## src/rtl/rst_seq_pkg.sv

```systemverilog
// rst_seq_pkg: shared state encoding, default parameters and widths for the reset sequencer.
package rst_seq_pkg;
    localparam logic [1:0] HOLD    = 2'd0;
    localparam logic [1:0] RELEASE = 2'd1;
    localparam logic [1:0] RUN     = 2'd2;
    localparam int DEF_N_STAGES    = 3;
    localparam int DEF_HOLD_CYCLES = 4;
    localparam int DEF_GAP_CYCLES  = 2;
    localparam int DEF_CNT_W       = 8;
    localparam int DEF_WDOG_CYCLES = 64;
    localparam int RCNT_W          = 8;
endpackage

```

## src/rtl/rst_seq_cnt.sv

```systemverilog
// rst_seq_cnt: free-running up-counter with synchronous clear and terminal-count compare.
module rst_seq_cnt #(
    parameter int W = 8
) (
    input  logic         clk,
    input  logic         rst,
    input  logic         clr,
    input  logic [W-1:0] tc_val,
    output logic         tc
);
    logic [W-1:0] cnt_q, cnt_d;
    always_comb cnt_d = clr ? '0 : cnt_q + W'(1);
    always_ff @(posedge clk) begin
        if (rst) cnt_q <= '0;
        else cnt_q <= cnt_d;
    end
    assign tc = cnt_q == tc_val;
endmodule

```

## src/rtl/rst_seq_ctrl.sv

```systemverilog
// rst_seq_ctrl: staged reset sequencer with soft-reset handshake.
// Optional watchdog restart enabled by defining RST_SEQ_WDOG_EN.
module rst_seq_ctrl
    import rst_seq_pkg::*;
#(
    parameter int N_STAGES    = DEF_N_STAGES,
    parameter int HOLD_CYCLES = DEF_HOLD_CYCLES,
    parameter int GAP_CYCLES  = DEF_GAP_CYCLES,
    parameter int CNT_W       = DEF_CNT_W,
    parameter int WDOG_CYCLES = DEF_WDOG_CYCLES
) (
    input  logic                clk,
    input  logic                rst,
    input  logic                soft_rst_req,
    output logic                soft_rst_ack,
    output logic [N_STAGES-1:0] stage_rst_o,
    output logic                all_released,
    output logic [RCNT_W-1:0]   rst_count,
    input  logic                wdog_kick,
    output logic                wdog_fired
);
    localparam int IW = N_STAGES > 1 ? $clog2(N_STAGES) : 1;
    logic [1:0] state_q, state_d;
    logic [IW-1:0] idx_q, idx_d;
    logic [N_STAGES-1:0] stage_q, stage_d;
    logic [RCNT_W-1:0] rcnt_q, rcnt_d;
    logic all_q, all_d, ack_q, ack_d, fired_q, fired_d;
    logic tc, last, step, restart, wdog_to;
    assign last    = idx_q == IW'(N_STAGES - 1);
    assign step    = state_q != RUN && tc;
    assign restart = soft_rst_req || wdog_to;
    // One counter times both the initial hold and each inter-stage gap; it reloads on every stage change.
    rst_seq_cnt #(.W(CNT_W)) u_hold (
        .clk    (clk),
        .rst    (rst),
        .clr    (restart || step || state_q == RUN),
        .tc_val (state_q == HOLD ? CNT_W'(HOLD_CYCLES - 1) : CNT_W'(GAP_CYCLES - 1)),
        .tc     (tc)
    );
`ifdef RST_SEQ_WDOG_EN
    localparam int WW = $clog2(WDOG_CYCLES) + 1;
    logic wtc;
    rst_seq_cnt #(.W(WW)) u_wdog (
        .clk    (clk),
        .rst    (rst),
        .clr    (state_q != RUN || wdog_kick || restart),
        .tc_val (WW'(WDOG_CYCLES - 1)),
        .tc     (wtc)
    );
    assign wdog_to = state_q == RUN && !wdog_kick && wtc;
`else
    localparam int unused_wdog_cycles = WDOG_CYCLES;
    logic unused_kick;
    assign unused_kick = wdog_kick;
    assign wdog_to = 1'b0;
`endif
    always_ff @(posedge clk) begin
        if (rst) state_q <= HOLD;
        else state_q <= state_d;
    end
    always_comb state_d = restart ? HOLD : step ? (last ? RUN : RELEASE) : state_q;
    always_comb begin
        stage_d = restart ? '1 : step ? stage_q & ~(N_STAGES'(1) << idx_q) : stage_q;
        idx_d   = restart ? '0 : (step && !last) ? idx_q + IW'(1) : idx_q;
        all_d   = !restart && (all_q || (step && last));
        ack_d   = soft_rst_req;
        rcnt_d  = (restart && rcnt_q != '1) ? rcnt_q + RCNT_W'(1) : rcnt_q;
        fired_d = fired_q || wdog_to;
    end
    always_ff @(posedge clk) begin
        if (rst) begin
            idx_q   <= '0;
            stage_q <= '1;
            all_q   <= 1'b0;
            ack_q   <= 1'b0;
            rcnt_q  <= '0;
            fired_q <= 1'b0;
        end else begin
            idx_q   <= idx_d;
            stage_q <= stage_d;
            all_q   <= all_d;
            ack_q   <= ack_d;
            rcnt_q  <= rcnt_d;
            fired_q <= fired_d;
        end
    end
    assign stage_rst_o  = stage_q;
    assign all_released = all_q;
    assign soft_rst_ack = ack_q;
    assign rst_count    = rcnt_q;
    assign wdog_fired   = fired_q;
endmodule

```

## config.mk

```make
export PLATFORM = asap7
export DESIGN_NAME = rst_seq_ctrl
export DESIGN_NICKNAME = d
export VERILOG_FILES = /design/src/rtl/rst_seq_pkg.sv /design/src/rtl/rst_seq_cnt.sv /design/src/rtl/rst_seq_ctrl.sv
export SDC_FILE = /design/constraint.sdc
export NUM_CORES = 1
export LEC_CHECK = 0
export ABC_AREA = 1
export ABC_CLOCK_PERIOD_IN_PS = 230
export BUFFER_PORTS_ARGS = -buffer_cell BUFx2_ASAP7_75t_R
export CAP_MARGIN = 20
export CORE_MARGIN = 0.5
export CORE_UTILIZATION = 57
export CORNER = BC
export DETAILED_ROUTE_END_ITERATION = 8
export PLACE_DENSITY = 0.8
export RECOVER_POWER = 50
export SYNTH_ARGS = -nofsm -noshare
export SYNTH_HDL_FRONTEND = slang
export SYNTH_SLANG_ARGS = --single-unit
```

## constraint.sdc

```tcl
# times in ps, capacitances in fF
create_clock -name clk -period 230 [get_ports clk]
set_clock_uncertainty 15 [all_clocks]
set_input_delay 11.5 -clock clk [delete_from_list [all_inputs] [get_ports clk]]
set_output_delay 11.5 -clock clk [all_outputs]
set_load 1 [all_outputs]
```

## asap7_excerpts/config.mk

```make
# Excerpt of asap7/config.mk
# A value set with ?= is a default, which the design's own settings replace.
export DONT_USE_CELLS          = *x1p*_ASAP7* *xp*_ASAP7*
export DONT_USE_CELLS          += SDF* ICG*
export MIN_ROUTING_LAYER       ?= M2
export MIN_CLK_ROUTING_LAYER   ?= M4
export MAX_ROUTING_LAYER       ?= M7
```

## asap7_excerpts/tech.lef

```lef
# Excerpt of asap7/lef/asap7_tech_1x_201209.lef
LAYER M2
  TYPE ROUTING ;
  DIRECTION HORIZONTAL ;
  WIDTH 0.018 ;
  PITCH 0.045 0.036 ;
END M2
LAYER M3
  TYPE ROUTING ;
  DIRECTION VERTICAL ;
  PITCH 0.036 ;
  WIDTH 0.018 ;
END M3
LAYER M4
  TYPE ROUTING ;
  DIRECTION HORIZONTAL ;
  PITCH 0.048 ;
  WIDTH 0.024 ;
END M4
LAYER M5
  TYPE ROUTING ;
  DIRECTION VERTICAL ;
  PITCH 0.048 ;
  WIDTH 0.024 ;
END M5
LAYER M6
  TYPE ROUTING ;
  DIRECTION HORIZONTAL ;
  PITCH 0.064 ;
  WIDTH 0.032 ;
END M6
LAYER M7
  TYPE ROUTING ;
  DIRECTION VERTICAL ;
  PITCH 0.064 ;
  WIDTH 0.032 ;
  TYPE ROUTING ;
  DIRECTION VERTICAL ;
END M7
# Excerpt of asap7/lef/asap7sc7p5t_28_R_1x_220121a.lef
SITE asap7sc7p5t
  CLASS CORE ;
  SIZE 0.054 BY 0.270 ;
END asap7sc7p5t
```

## asap7_excerpts/setRC.tcl

```tcl
# Excerpt of asap7/setRC.tcl
# kohm/um and fF/um, for estimates until the routed wires are extracted.
set_layer_rc -layer M2 -resistance 4.62311E-02 -capacitance 1.84542E-01
set_layer_rc -layer M3 -resistance 3.63251E-02 -capacitance 1.53955E-01
set_layer_rc -layer M4 -resistance 2.03083E-02 -capacitance 1.89434E-01
set_layer_rc -layer M5 -resistance 1.93005E-02 -capacitance 1.71593E-01
set_layer_rc -layer M6 -resistance 1.18619E-02 -capacitance 1.76146E-01
set_layer_rc -layer M7 -resistance 1.25311E-02 -capacitance 1.47030E-01
set_wire_rc -signal -resistance 3.23151E-02 -capacitance 1.73323E-01
set_wire_rc -clock -resistance 5.13971E-02 -capacitance 1.44549E-01
```

## asap7_excerpts/cells.lib

```liberty
/* Parts of the Liberty data used for synthesis and timing (excerpt, values as in the source). It
   holds, for a selection of cell families, the type with the most instances after synthesis of the
   first run. Some cells of the worst setup path after synthesis of the first run are included. Some
   of that path's arcs have their delay table, with only the index points near the path's slews and
   loads. Of an arc's conditions, only those that set its delay on the path are kept. Further tables
   are examples, with their first few index points only. Units and nominal conditions, the same in
   each file, are given once. Other cells, attributes and tables are omitted. */
/* asap7/lib/NLDM/asap7sc7p5t_AO_RVT_FF_nldm_211120.lib.gz */
library (asap7sc7p5t_AO_RVT_FF_nldm_211120) {
  delay_model : table_lookup;
  capacitive_load_unit (1,ff);
  leakage_power_unit : "1pW";
  time_unit : "1ps";
  voltage_unit : "1V";
  input_threshold_pct_fall : 50;
  input_threshold_pct_rise : 50;
  nom_temperature : 0;
  nom_voltage : 0.77;
  output_threshold_pct_fall : 50;
  output_threshold_pct_rise : 50;
  slew_lower_threshold_pct_fall : 10;
  slew_lower_threshold_pct_rise : 10;
  slew_upper_threshold_pct_fall : 90;
  slew_upper_threshold_pct_rise : 90;
  operating_conditions (PVT_0P77V_0C) {
    process : 1;
    temperature : 0;
    voltage : 0.77;
  }
  cell (AOI21x1_ASAP7_75t_R) {
    area : 0.11664;
    leakage_power () {
      value : 80.7926;
    }
    pin (Y) {
      direction : output;
      function : "(!A1 * !B) + (!A2 * !B)";
    }
    pin (A1) {
      direction : input;
      capacitance : 1.23979;
    }
    pin (A2) {
      direction : input;
      capacitance : 1.08977;
    }
    pin (B) {
      direction : input;
      capacitance : 1.24162;
    }
  }
}
/* asap7/lib/NLDM/asap7sc7p5t_INVBUF_RVT_FF_nldm_220122.lib.gz */
library (asap7sc7p5t_INVBUF_RVT_FF_nldm_211120) {
  cell (INVx1_ASAP7_75t_R) {
    area : 0.04374;
    leakage_power () {
      value : 32.6162;
    }
    pin (Y) {
      direction : output;
      function : "!A";
    }
    pin (A) {
      direction : input;
      capacitance : 0.683716;
    }
  }
}
/* asap7/lib/NLDM/asap7sc7p5t_SIMPLE_RVT_FF_nldm_211120.lib.gz */
library (asap7sc7p5t_SIMPLE_RVT_FF_nldm_250407) {
  lu_table_template (delay_template_7x7) {
    variable_1 : input_net_transition;
    variable_2 : total_output_net_capacitance;
  }
  cell (AND2x4_ASAP7_75t_R) {
    area : 0.1458;
    pin (Y) {
      direction : output;
      function : "(A * B)";
      timing () {
        related_pin : "A";
        timing_sense : positive_unate;
        timing_type : combinational;
        cell_fall (delay_template_7x7) {
          index_1 ("10, 20");
          index_2 ("2.88, 5.76");
          values ( \
            "15.9704, 18.202", \
            "19.2737, 21.5035" \
          );
        }
      }
    }
    pin (A) {
      direction : input;
      capacitance : 1.12829;
    }
    pin (B) {
      direction : input;
      capacitance : 1.0873;
    }
  }
  cell (NAND2x1_ASAP7_75t_R) {
    area : 0.08748;
    cell_leakage_power : 73.0228;
    leakage_power () {
      value : 73.0228;
    }
    pin (Y) {
      direction : output;
      function : "(!A) + (!B)";
    }
    pin (A) {
      direction : input;
      capacitance : 1.07898;
    }
    pin (B) {
      direction : input;
      capacitance : 1.08055;
    }
  }
  cell (NAND2x2_ASAP7_75t_R) {
    area : 0.1458;
    pin (Y) {
      direction : output;
      function : "(!A) + (!B)";
      timing () {
        related_pin : "B";
        timing_sense : negative_unate;
        timing_type : combinational;
        cell_rise (delay_template_7x7) {
          index_1 ("5, 10, 20, 40");
          index_2 ("1.44, 2.88, 5.76, 11.52");
          values ( \
            "6.34255, 8.44249, 12.4331, 20.1678", \
            "7.92297, 10.0419, 14.0515, 21.8378", \
            "10.1703, 12.9648, 17.418, 25.23", \
            "13.4707, 17.103, 22.9483, 32.1045" \
          );
        }
      }
    }
    pin (A) {
      direction : input;
      capacitance : 2.09909;
    }
    pin (B) {
      direction : input;
      capacitance : 2.22176;
    }
  }
  cell (NOR2x1_ASAP7_75t_R) {
    area : 0.08748;
    cell_leakage_power : 45.8729;
    leakage_power () {
      value : 45.8729;
    }
    pin (Y) {
      direction : output;
      function : "(!A * !B)";
      timing () {
        related_pin : "B";
        timing_sense : negative_unate;
        timing_type : combinational;
        cell_rise (delay_template_7x7) {
          index_1 ("5, 10");
          index_2 ("0.72, 1.44");
          values ( \
            "5.97304, 7.93538", \
            "7.35075, 9.4301" \
          );
        }
      }
    }
    pin (A) {
      direction : input;
      capacitance : 1.08944;
    }
    pin (B) {
      direction : input;
      capacitance : 1.10419;
    }
  }
  cell (NOR2x2_ASAP7_75t_R) {
    area : 0.1458;
    pin (Y) {
      direction : output;
      function : "(!A * !B)";
      timing () {
        related_pin : "B";
        timing_sense : negative_unate;
        timing_type : combinational;
        cell_fall (delay_template_7x7) {
          index_1 ("20, 40");
          index_2 ("2.88, 5.76");
          values ( \
            "11.553, 15.7468", \
            "14.6501, 20.1329" \
          );
        }
      }
    }
    pin (A) {
      direction : input;
      capacitance : 2.10831;
    }
    pin (B) {
      direction : input;
      capacitance : 2.22658;
    }
  }
  cell (XNOR2x2_ASAP7_75t_R) {
    area : 0.16038;
    pin (Y) {
      direction : output;
      function : "(A * B) + (!A * !B)";
      timing () {
        related_pin : "B";
        timing_sense : negative_unate;
        timing_type : combinational;
        when : "!A";
        cell_fall (delay_template_7x7) {
          index_1 ("5, 10, 20");
          index_2 ("1.44, 2.88, 5.76");
          values ( \
            "24.56, 27.1547, 31.4057", \
            "25.7601, 28.3497, 32.6001", \
            "27.6704, 30.2613, 34.5213" \
          );
        }
      }
    }
    pin (A) {
      direction : input;
      capacitance : 1.08224;
    }
    pin (B) {
      direction : input;
      capacitance : 1.01434;
    }
  }
}
/* asap7/lib/NLDM/asap7sc7p5t_SEQ_RVT_FF_nldm_220123.lib */
library (asap7sc7p5t_SEQ_RVT_FF_nldm_220123) {
  lu_table_template (delay_template_7x7) {
    variable_1 : input_net_transition;
    variable_2 : total_output_net_capacitance;
  }
  power_lut_template (passive_power_template_7x1) {
    variable_1 : input_transition_time;
  }
  cell (DFFHQNx1_ASAP7_75t_R) {
    area : 0.2916;
    leakage_power () {
      value : 150.698;
    }
    pin (QN) {
      direction : output;
      function : "IQN";
      timing () {
        related_pin : "CLK";
        timing_sense : non_unate;
        timing_type : rising_edge;
        cell_rise (delay_template_7x7) {
          index_1 ("5, 10");
          index_2 ("1.44, 2.88, 5.76, 11.52");
          values ( \
            "37.0862, 42.5329, 51.6495, 67.6078", \
            "38.6193, 44.0722, 53.2093, 69.1807" \
          );
        }
      }
    }
    pin (CLK) {
      direction : input;
      capacitance : 0.52201;
      internal_power () {
        when : "(!D * !QN)";
        fall_power (passive_power_template_7x1) {
          index_1 ("5, 10");
          values ( \
            "0.729938, 0.724046" \
          );
        }
      }
    }
    pin (D) {
      direction : input;
      capacitance : 0.62135;
    }
    ff (IQN,IQNN) {
      clocked_on : "CLK";
      next_state : "!D";
    }
  }
}
```

The excerpt's cells in the synthesized netlist of the first run
{"cell_type": "DFFHQNx1", "n": 25, "total_area_um2": 7.290}
{"cell_type": "NAND2x1", "n": 20, "total_area_um2": 1.750}
{"cell_type": "INVx1", "n": 18, "total_area_um2": 0.787}
{"cell_type": "NOR2x1", "n": 14, "total_area_um2": 1.225}
{"cell_type": "AOI21x1", "n": 11, "total_area_um2": 1.283}
{"cell_type": "NOR2x2", "n": 7, "total_area_um2": 1.021}
{"cell_type": "NAND2x2", "n": 4, "total_area_um2": 0.583}
{"cell_type": "XNOR2x2", "n": 1, "total_area_um2": 0.160}
{"cell_type": "AND2x4", "n": 1, "total_area_um2": 0.146}
{"cell_type": "types not in the excerpt (19)", "n": 46, "total_area_um2": 5.365}
{"cell_type": "total", "n": 147, "total_area_um2": 19.610}

Slew, load and delay along the worst setup path after synthesis of the first run
OpenSTA, ideal clock, no wires.
{"block": "synth_path_start", "path_type": "register -> register", "launch_clk_at_ps": 0.0}
{"cell_type": "DFFHQNx1", "arc": "CLK to QN", "edges": "rise to rise", "in_slew_ps": 0.0, "load_fF": 4.50, "arc_delay_ps": 46.1, "t_out_ps": 46.1}
{"cell_type": "NOR2x2", "arc": "B to Y", "edges": "rise to fall", "in_slew_ps": 34.9, "load_fF": 4.22, "arc_delay_ps": 16.3, "t_out_ps": 62.4}
{"cell_type": "AND2x4", "arc": "A to Y", "edges": "fall to fall", "in_slew_ps": 20.0, "load_fF": 3.62, "arc_delay_ps": 19.8, "t_out_ps": 82.2}
{"cell_type": "NAND2x2", "arc": "B to Y", "edges": "fall to rise", "in_slew_ps": 8.2, "load_fF": 4.99, "arc_delay_ps": 12.4, "t_out_ps": 94.6}
{"cell_type": "NOR2x2", "arc": "B to Y", "edges": "rise to fall", "in_slew_ps": 21.6, "load_fF": 3.62, "arc_delay_ps": 12.9, "t_out_ps": 107.5}
{"cell_type": "NAND2x2", "arc": "B to Y", "edges": "fall to rise", "in_slew_ps": 19.9, "load_fF": 2.71, "arc_delay_ps": 12.6, "t_out_ps": 120.1}
{"cell_type": "XNOR2x2", "arc": "B to Y", "edges": "rise to fall", "in_slew_ps": 15.2, "load_fF": 1.10, "arc_delay_ps": 26.1, "t_out_ps": 146.2}
{"cell_type": "NOR2x1", "arc": "B to Y", "edges": "fall to rise", "in_slew_ps": 8.0, "load_fF": 0.62, "arc_delay_ps": 6.5, "t_out_ps": 152.8}
{"block": "synth_path_end", "t_arrival_ps": 152.8, "required_ps": 199.6, "path_slack_ps": 46.8}

==> impl_metrics.yaml, run 1 <==
run_status:
  outcome: "finished, final reports clean"
place:
  placed_area_um2: 21.6
  place_inst: 201
  placement.io_buffers: 15
  post-place-ws_ps: 39.4
  place.gp.congestion: 0.495
  detailed_place_hpwl_um: 210
sta:
  hold_viol_final: 0
  slew_viol_final: 0
  slew_headroom: 0.816
  rsz0062_at_grt: "no"
  timing.final.ws_setup_ps: 26.1
  fin_crit_ps: 204
  tns_ps: 0
  finalSetupViolCount: 0
  max_freq_mhz: 4910
  worst_pin_slew_ps: 59.0
  fin_crit_sh: 0.886
setup_path:
  r2r_start: "rst_count[0]$_SDFFE_PP0P_"
  endpoint_kind: "register"
  crit_slowest_cell: "DFFHQNx1"
  crit_chain: "NOR2x2 > NAND3x1 > NOR2x2 > NAND3x1 > OAI21x1 > BUFx2 > NAND2x1 > AOI21x1 > BUFx2"
  r2r_slack_ps: 26
  worstPathMaxFanout: 5
  r2r-end: "rst_count[1]$_SDFFE_PP0P_"
  setup.worst_path.start: "rst_count[0]$_SDFFE_PP0P_"
  cp_slowest_stage_delay_ps: 60
  crit_type: "register to register"
  cp.required_ps: 255
  worstSetupEndpoint: "rst_count[1]$_SDFFE_PP0P_"
  arrival_ps: 229
  start_kind: "register"
  r2r_cells: 9
synthesis:
  ys_ff_latch: 25
  synth_top_cell_area_share: 0.372
  avgSynthCellArea_um2: 0.133
  async_reset_ff_frac: 0
  ys_seq_area_frac: 0.372
  yosysMostFrequentCell: "DFFHQNx1"
  synthFlopType: "DFFHQNx1"
  ys_warn_count: 1
  yosysTopAreaCell: "DFFHQNx1"
  yosys-top-cells-count: "25 x DFFHQNx1, 20 x NAND2x1, 18 x INVx1, 14 x NOR2x1, 11 x AOI21x1"
  syn_area_um2: 19.6
  ys_types: 28
  synthesis.nets: 151
  synthesis.instances: 147
  synth_area_leaders: "DFFHQNx1 37%, NAND2x1 8.9%, AOI21x1 6.5%"
cells_and_area:
  antennaDiodeCount: 0
  finalInstanceArea_um2: 22.3
  drive_above_1_share: 0.298
  fillCellCount: 179
  final_cells: 213
  syn_to_final_growth_pct: 13.5
  fin_nets: 176
clock_tree:
  cts_made_buffers: 3
  cts_buffer_depth: 2
  holdBufCountCts: 8
  cts_tree: "built"
  cts_setup_buffers: 0
  cts_resized: 0
  root_buffer: "BUFx2"
  cts_max_level: 1
  cts_sinks: 25
  cts.clk_slew.worst_paths_ps: 30
  worstSkewPairLatency_ps: 36
global_route:
  first_global_vias: 1161
  grt_max_degree: 14
  grt_usage: 0.0764
  grt_pass1_wl_um: 472
  grt_overflow_total: 0
detailed_routing:
  drtPass1Iterations: 2
  drtIter0Drc: 27
  routedLengthm2_um: 104
  viasPerCell: 5.39
  wl_per_cell_um: 1.23
  wl_m4_um: 12
  m3_length_um: 137
  drcViolationCount: 0
  antenna_left: 0
  num_vias: 1148
  wirelength_um: 262
floorplan:
  fp.dieH_um: 6.87
  core_um2: 32.8
  initial_utilization: 0.599
  dieArea_um2: 47.1
  die_x_um: 6.87
  row_count: 21
  ios: 18
hold_path:
  holdCritStartpoint: "soft_rst_req"
  min_path_type: "primary input to register"
power_and_ir_drop:
  ir_drop_mv: 5.53
  p_leak_nw: 13.1
  power_w: 0.000268
  p_per_area_nw_per_um2: 12000
job:
  maxCapViolations: 0
cell usage in the layout (no fill, tap or decap):
| cell | n |
|---|---|
| BUFx2 | 27 |
| DFFHQNx1 | 25 |
| INVx1 | 22 |
| NAND2x1 | 21 |
| NOR2x1 | 15 |
| AOI21x1 | 11 |
| NOR2x2 | 6 |
| OAI21x1 | 6 |
| NOR3x1 | 5 |
| XOR2x2 | 4 |
| NAND3x1 | 3 |
| AND4x1 | 3 |
| NAND2x2 | 3 |
| AND2x2 | 3 |
| AO21x1 | 3 |
| INVx2 | 2 |
| AOI211x1 | 2 |
| INVx8 | 1 |
| XOR2x1 | 1 |
| AND3x1 | 1 |
| AND2x4 | 1 |
| XNOR2x2 | 1 |
| OA21x2 | 1 |
| INVx3 | 1 |
| AO21x2 | 1 |
| OR5x1 | 1 |
| TIELOx1 | 1 |
report_power, final:
part / internal [W] / switching [W] / leakage, nW
clock network: 0.0000234 / 0.0000488 / 0.174
registers: 0.000165 / 0.00000375 / 3.98
logic: 0.0000108 / 0.0000154 / 8.94
cell type report:
cell class | instances | area (µm²) | area share
inverters | 26 | 1.30 | 0.0583
tie cells | 1 | 0.0437 | 0.00196
repair buffers | 23 | 1.68 | 0.0753
clock buffers | 4 | 0.292 | 0.0131
multi-input cells | 92 | 10.4 | 0.469
well taps | 42 | 1.22 | 0.0550
flip-flops and latches | 25 | 7.29 | 0.327
how the worst min path moves through the flow:
stage | endpoint | cells after the start | slack [ps]
2_1_floorplan | soft_rst_ack$_SDFF_PP0_ | 2 | 2
3_3_place_gp | rst_count[1]$_SDFFE_PP0P_ | 2 | 15
3_5_place_dp | rst_count[4]$_SDFFE_PP0P_ | 2 | 16
4_1_cts | rst_count[4]$_SDFFE_PP0P_ | 6 | 3
5_1_grt | rst_count[4]$_SDFFE_PP0P_ | 6 | 4
6_report | rst_count[4]$_SDFFE_PP0P_ | 6 | 4
metrics by stage:
stage / util / hold slack [ps]
2_1_floorplan: - / 1.69
3_3_place_gp: 0.658 / 15.3
3_5_place_dp: 0.658 / 15.8
4_1_cts: 0.685 / 2.86
5_1_grt: 0.680 / 4.20
6_report: 0.680 / 4.36
flip-flops by register name, summed over array words and instances, names as in the netlist:
signal / flops
rst_count: 8
u_hold.cnt_q: 8
stage_rst_o: 3
idx_q: 2
state_q: 2
all_released: 1
soft_rst_ack: 1
kinds of logic after synthesis:
kind of cell           after synthesis  synth area share
buffers and inverters               29            0.0877
XOR/XNOR                             6            0.0498
AO/OA/AOI/OAI                       24             0.143
flip-flops                          25             0.372
other                                1           0.00223
AND/OR/NAND/NOR                     62             0.346
worst max-delay path: cells and delay by family (launching register included):
kind                   cells  cell delay (ps)
DFF                        1               60
buffers and inverters      2               36
and+or+nand+nor            5               75
AOI/OAI and AO/OA          2               20
layer usage:
layer,vias to the layer above,part of all wire,track usage
M2,601,0.40,0.164
M5,0,0.027,0.0272
M1,499,-,-
M4,13,0.046,0.0225
M7,-,0,0
M3,35,0.52,0.159
M6,0,0,0
Power figures use the tool's default switching activity.
==> inputs of run 2 (changes only) <==
CORE_ASPECT_RATIO = 1.4   (was default)
SYNTH_HIERARCHICAL = 1   (was default)
SYNTH_MINIMUM_KEEP_SIZE = 0   (was default)
==> run 2 against run 1 <==
Effect of this change: via count rose by 9.5%; routed wire length rose by 4.2%; worst setup slack got worse by 18 ps; die area rose by 1.4%; fmax fell by 8.3%; final area rose by 8.8%; largest cell class unchanged; final cell count rose by 15%; area after synthesis rose by 1.3%; register-to-register slack got worse by 18 ps.
==> impl_metrics.yaml, run 2 <==
job:
  maxCapViolations: 0
sta:
  finalSetupViolCount: 0
  max_freq_mhz: 4500
  slew_viol_final: 0
  fin_crit_sh: 0.967
  slew_headroom: 0.778
  rsz0062_at_grt: "no"
  hold_viol_final: 0
  fin_crit_ps: 222
  tns_ps: 0
  worst_pin_slew_ps: 71.1
detailed_routing:
  antenna_left: 0
  wl_m4_um: 7
  num_vias: 1257
  viasPerCell: 5.13
  wl_per_cell_um: 1.11
  drtPass1Iterations: 2
  routedLengthm2_um: 96
  wirelength_um: 273
  drcViolationCount: 0
  drtIter0Drc: 10
  m3_length_um: 158
cells_and_area:
  fillCellCount: 192
  multi_input_area_um2: 10.8
  syn_to_final_growth_pct: 22.0
  seqCellArea_um2: 7.29
  mostFrequentLayoutCells: "25 x INVx1, 25 x DFFHQNx1, 24 x BUFx2"
  antennaDiodeCount: 0
  drive_above_1_share: 0.349
  fin_nets: 200
  final_cells: 245
hold_path:
  hold_path_depth: 5
  holdCritStartpoint: "soft_rst_req"
  min_path_type: "primary input to register"
setup_path:
  cp.required_ps: 247
  worstPathMaxFanout: 4
  crit_type: "register to register"
  cp_slowest_stage_delay_ps: 43
  r2r_start: "state_q[1]$_SDFFE_PP0P_"
  r2r_cells: 12
  arrival_ps: 239
  start_kind: "register"
  crit_chain: "AND2x2 > XNOR2x2 > NOR2x1 > NAND2x1 > NOR2x1 > INVx1 > AO21x1 > INVx1 > NAND2x1 > INVx1 > AO21x1 > AND2x2"
  endpoint_kind: "register"
  crit_slowest_cell: "DFFHQNx1"
  setup.worst_path.start: "state_q[1]$_SDFFE_PP0P_"
  cpMostUsedCell: "INVx1"
synthesis:
  ys_seq_area_frac: 0.367
  ys_warn_count: 33
  synth_area_leaders: "DFFHQNx1 37%, NOR2x1 7.5%, AOI21x1 7.0%"
  yosys-top-cells-count: "25 x DFFHQNx1, 24 x INVx1, 17 x NOR2x1, 15 x NAND2x1, 12 x AOI21x1"
  synthesis.instances: 156
  ys_types: 29
  synthFlopType: "DFFHQNx1"
  yosysMostFrequentCell: "DFFHQNx1"
  ys_ff_latch: 25
  avgSynthCellArea_um2: 0.127
  syn_area_um2: 19.9
  synth_top_cell_area_share: 0.367
  yosysTopAreaCell: "DFFHQNx1"
  async_reset_ff_frac: 0
clock_tree:
  cts_tree: "built"
  cts_sinks: 25
  cts_setup_buffers: 0
  cts_max_level: 1
  cts_made_buffers: 3
  cts_resized: 0
  root_buffer: "BUFx2"
  holdBufCountCts: 6
  cts_buffer_depth: 2
  cts.clk_slew.worst_paths_ps: 33
  worstSkewPairLatency_ps: 38
power_and_ir_drop:
  p_leak_nw: 15.1
  p_per_area_nw_per_um2: 12400
  ir_drop_mv: 4.57
floorplan:
  ios: 18
  fp.dieH_um: 7.98
  core_um2: 33.2
  die_x_um: 5.99
  dieArea_um2: 47.8
  row_count: 25
  initial_utilization: 0.599
global_route:
  first_global_vias: 1280
  grt_pass1_wl_um: 505
  grt_max_degree: 15
  grt_overflow_total: 0
  grt_usage: 0.0806
place:
  place.gp.congestion: 0.512
  placement.io_buffers: 15
  place_inst: 235
  detailed_place_hpwl_um: 227
run_status:
  outcome: "finished, final reports clean"
[run 2: changes by cell type in the layout (fill, tap and decap cells not counted), moves of 3 or more]
cell / delta
NAND2x1: -6
NOR2x1: +3
AO21x1: +5
TIELOx1: +6
XNOR2x2: +7
AND3x1: +4
INVx1: +3
BUFx3: +10
NOR3x1: -4
AND4x1: -3
BUFx2: -3
[run 2: logic make-up after synthesis]
family / after synthesis / synth area share
AOI/OAI and AO/OA: 31 / 0.171
and+or+nand+nor: 56 / 0.287
xor gates and xnor gates: 11 / 0.0896
DFF: 25 / 0.367
buffers and inverters: 31 / 0.0808
other: 2 / 0.00441
[run 2: final cells by class]
type | instances | area share
tie | 8 | 0.0144
inverter | 29 | 0.0596
clock buffer | 4 | 0.0187
sequential | 25 | 0.301
timing repair buffer | 31 | 0.0993
multi-input combinational | 98 | 0.447
tap | 50 | 0.0602
[run 2: final timing paths]
path,endpoint,slack (ps)
worst max-delay path,state_q[1]$_SDFFE_PP0P_,8
worst min-delay path,stage_rst_o[0]$_SDFFE_PP1P_,4
worst max register to register,state_q[1]$_SDFFE_PP0P_,8
worst min register to register,stage_rst_o[0]$_SDFFE_PP1P_,22
[run 2: through the flow]
stage	area (µm²)	utilization	setup slack, ps	total power (W)	hold WS, ps
floorplan	20.1	-	1.69	0.000201	1.07
global placement	23.4	0.706	7.22	0.000206	18.3
detailed placement	23.4	0.706	5.66	0.000207	18.5
CTS	24.3	0.733	7.46	0.000303	3.88
global route	24.2	0.730	0.450	0.000307	5.36
finish	24.2	0.730	7.69	0.000301	3.89
[run 2: power breakdown]
| group | switching [W] | internal, W |
|---|---|---|
| Combinational | 0.0000175 | 0.0000161 |
| Sequential | 0.00000256 | 0.000166 |
| Clock | 0.0000520 | 0.0000475 |
| Total | 0.0000721 | 0.000229 |
[run 2: critical path: cells and delay by family (launching register included)]
family                    cells  cell delay (ps)
DFF                           1               43
and+or+nand+nor               6               67
AOI/OAI and AO/OA             2               32
xor gates and xnor gates      1               25
buffers and inverters         3               34
[run 2: per-layer routing]
metal	vias to the layer above	part of all wire	track usage
M2	672	0.35	0.150
M4	12	0.026	0.0145
M3	27	0.58	0.188
M1	546	-	-
M6	0	0	0
M5	0	0.037	0.0294
M7	-	0	0
==> inputs of run 3 (changes only) <==
ABC_AREA = default   (was 1)
==> run 3 against run 2 <==
Effect of this change: non-clock buffer count decreased by 4; worst setup slack improved by 3.7 ps; register-to-register slack improved by 4 ps; final cell count decreased by 13%; sequential power about the same; utilization decreased by 2.2 points; flip-flop and latch count unchanged; critical endpoint is now u_hold/cnt_q[6]$_SDFF_PP0_; largest cell class unchanged; largest power group unchanged.
==> impl_metrics.yaml, run 3 <==
sta:
  worst_pin_slew_ps: 56.8
  fin_crit_ps: 219
  rsz0062_at_grt: "no"
  hold_viol_final: 0
  finalSetupViolCount: 0
  whs_ps: 6.67
  fin_crit_sh: 0.950
  max_freq_mhz: 4570
  slew_headroom: 0.822
  tns_ps: 0
  slew_viol_final: 0
cells_and_area:
  antennaDiodeCount: 0
  fin_nets: 170
  final_cells: 213
  mostFrequentLayoutCells: "26 x BUFx2, 25 x DFFHQNx1, 20 x INVx1"
  syn_to_final_growth_pct: 19.5
  final_common_cell: "BUFx2"
  multi_input_area_um2: 8.86
  seqCellArea_um2: 7.29
  fillCellCount: 162
  drive_above_1_share: 0.394
detailed_routing:
  num_vias: 1135
  wirelength_um: 251
  drtPass1Iterations: 2
  viasPerCell: 5.33
  antenna_left: 0
  drtIter0Drc: 19
  drcViolationCount: 0
  wl_per_cell_um: 1.18
clock_tree:
  cts_sinks: 25
  cts.clk_slew.worst_paths_ps: 31
  cts_max_level: 1
  cts_resized: 0
  root_buffer: "BUFx2"
  worstSkewPairLatency_ps: 37
  holdBufCountCts: 8
  cts_setup_buffers: 0
  cts_made_buffers: 3
  cts_buffer_depth: 2
  cts_tree: "built"
synthesis:
  async_reset_ff_frac: 0
  ys_ff_latch: 25
  yosys-top-cells-count: "25 x DFFHQNx1, 20 x INVx1, 11 x OAI21x1, 9 x XOR2x2, 8 x AND3x1"
  synth_area_leaders: "DFFHQNx1 41%, XOR2x2 8.1%, OAI21x1 7.2%"
  synth_top_cell_area_share: 0.409
  syn_area_um2: 17.8
  ys_warn_count: 33
  ys_seq_area_frac: 0.409
  yosysTopAreaCell: "DFFHQNx1"
  yosysMostFrequentCell: "DFFHQNx1"
  ys_types: 27
  avgSynthCellArea_um2: 0.133
  synthesis.instances: 134
  synthFlopType: "DFFHQNx1"
setup_path:
  crit_slowest_cell: "DFFHQNx1"
  cp.required_ps: 252
  path_buf_inv: 0
  r2r_slack_ps: 11
  cp_slowest_stage_delay_ps: 46
  arrival_ps: 240
  crit_family: "simple AND/OR/NAND/NOR gates"
  start_kind: "register"
  crit_type: "register to register"
  worstPathMaxFanout: 8
  endpoint_kind: "register"
  crit_chain: "AND2x2 > XOR2x2 > AND5x2 > OR2x2 > AO21x1 > NOR2x1 > OA211x2"
floorplan:
  dieArea_um2: 43.6
  initial_utilization: 0.593
  die_x_um: 5.73
  fp.dieH_um: 7.62
  row_count: 24
  core_um2: 30.1
  ios: 18
power_and_ir_drop:
  swShare: 0.223
  p_leak_nw: 13.2
  power_frac_seq: 0.576
  p_sw_w: 0.0000648
  power_w: 0.000291
  p_comb_frac: 0.087
  p_clk_frac: 0.336
  power.internal_w: 0.000226
  ir_drop_mv: 4.20
  p_per_area_nw_per_um2: 13600
place:
  place_inst: 201
  detailed_place_hpwl_um: 188
  placement.io_buffers: 15
  place.gp.congestion: 0.491
job:
  maxCapViolations: 0
hold_path:
  min_path_type: "primary input to register"
global_route:
  first_global_vias: 1154
  grt_pass1_wl_um: 446
  grt_usage: 0.0791
  grt_max_degree: 15
  grt_overflow_total: 0
run_status:
  outcome: "finished, final reports clean"
-- run 3: changes by cell type after synthesis, sizes merged, moves of 7 or more --
cell,delta
AOI21,-9
INV,-8
NAND2,-13
NOR2,-17
XNOR2,-8
XOR2,+7
-- run 3: path summary, 6_finish.rpt --
check,from,cells after the start,end
setup / recovery,state_q[1]$_SDFFE_PP0P_,7,u_hold/cnt_q[6]$_SDFF_PP0_
setup reg to reg,state_q[1]$_SDFFE_PP0P_,7,u_hold/cnt_q[6]$_SDFF_PP0_
hold / removal,rst,5,rst_count[5]$_SDFFE_PP0P_
hold reg to reg,stage_rst_o[1]$_SDFFE_PP1P_,1,stage_rst_o[1]$_SDFFE_PP1P_
-- run 3: metal layers --
layer / GRT usage / wire length [µm]
M4: 0.0199 / 11
M7: 0 / 0
M3: 0.178 / 137
M2: 0.146 / 92
M6: 0 / 0
M5: 0.0353 / 9
-- run 3: final cells by class --
| type | count | share of cell area |
|---|---|---|
| Tap cell | 48 | 0.0657 |
| Sequential cell | 25 | 0.342 |
| Multi-Input combinational cell | 80 | 0.416 |
| Tie cell | 8 | 0.0164 |
| Clock buffer | 4 | 0.0212 |
| Timing Repair Buffer | 27 | 0.0951 |
| Inverter | 21 | 0.0438 |
-- run 3: stage by stage --
step	utilization	instance area (µm²)	setup WS (ps)
after floorplan	-	18.1	9.36
after global placement	0.674	20.3	8.90
after detailed placement	0.674	20.3	6.84
after CTS	0.708	21.3	11.3
after global routing	0.708	21.3	5.41
final	0.708	21.3	11.4
-- run 3: logic make-up (layout without fill, tap and decap cells) --
| kind of cell | Yosys count | count (layout) | share of synthesized area |
|---|---|---|---|
| simple gates | 42 | 42 | 0.227 |
| compound gates | 28 | 28 | 0.179 |
| buf+inv | 27 | 52 | 0.0891 |
| flops | 25 | 25 | 0.409 |
| xor+xnor | 10 | 10 | 0.0908 |
| other cells | 2 | 8 | 0.00491 |
-- run 3: power groups by stage --
stage                      clock, W  combinational [W]  sequential (W)
final                     0.0000977          0.0000253        0.000168
after global routing       0.000103          0.0000265        0.000168
after CTS                 0.0000986          0.0000253        0.000168
after detailed placement          0          0.0000225        0.000174
after global placement            0          0.0000222        0.000174
after floorplan                   0          0.0000202        0.000174
-- run 3: worst reg2reg max path: cells and delay by family (launching register included) --
kind	cells	stage delay, ps
AND/OR/NAND/NOR	4	85
flip-flops	1	46
AO/OA/AOI/OAI	2	49
XOR/XNOR	1	24
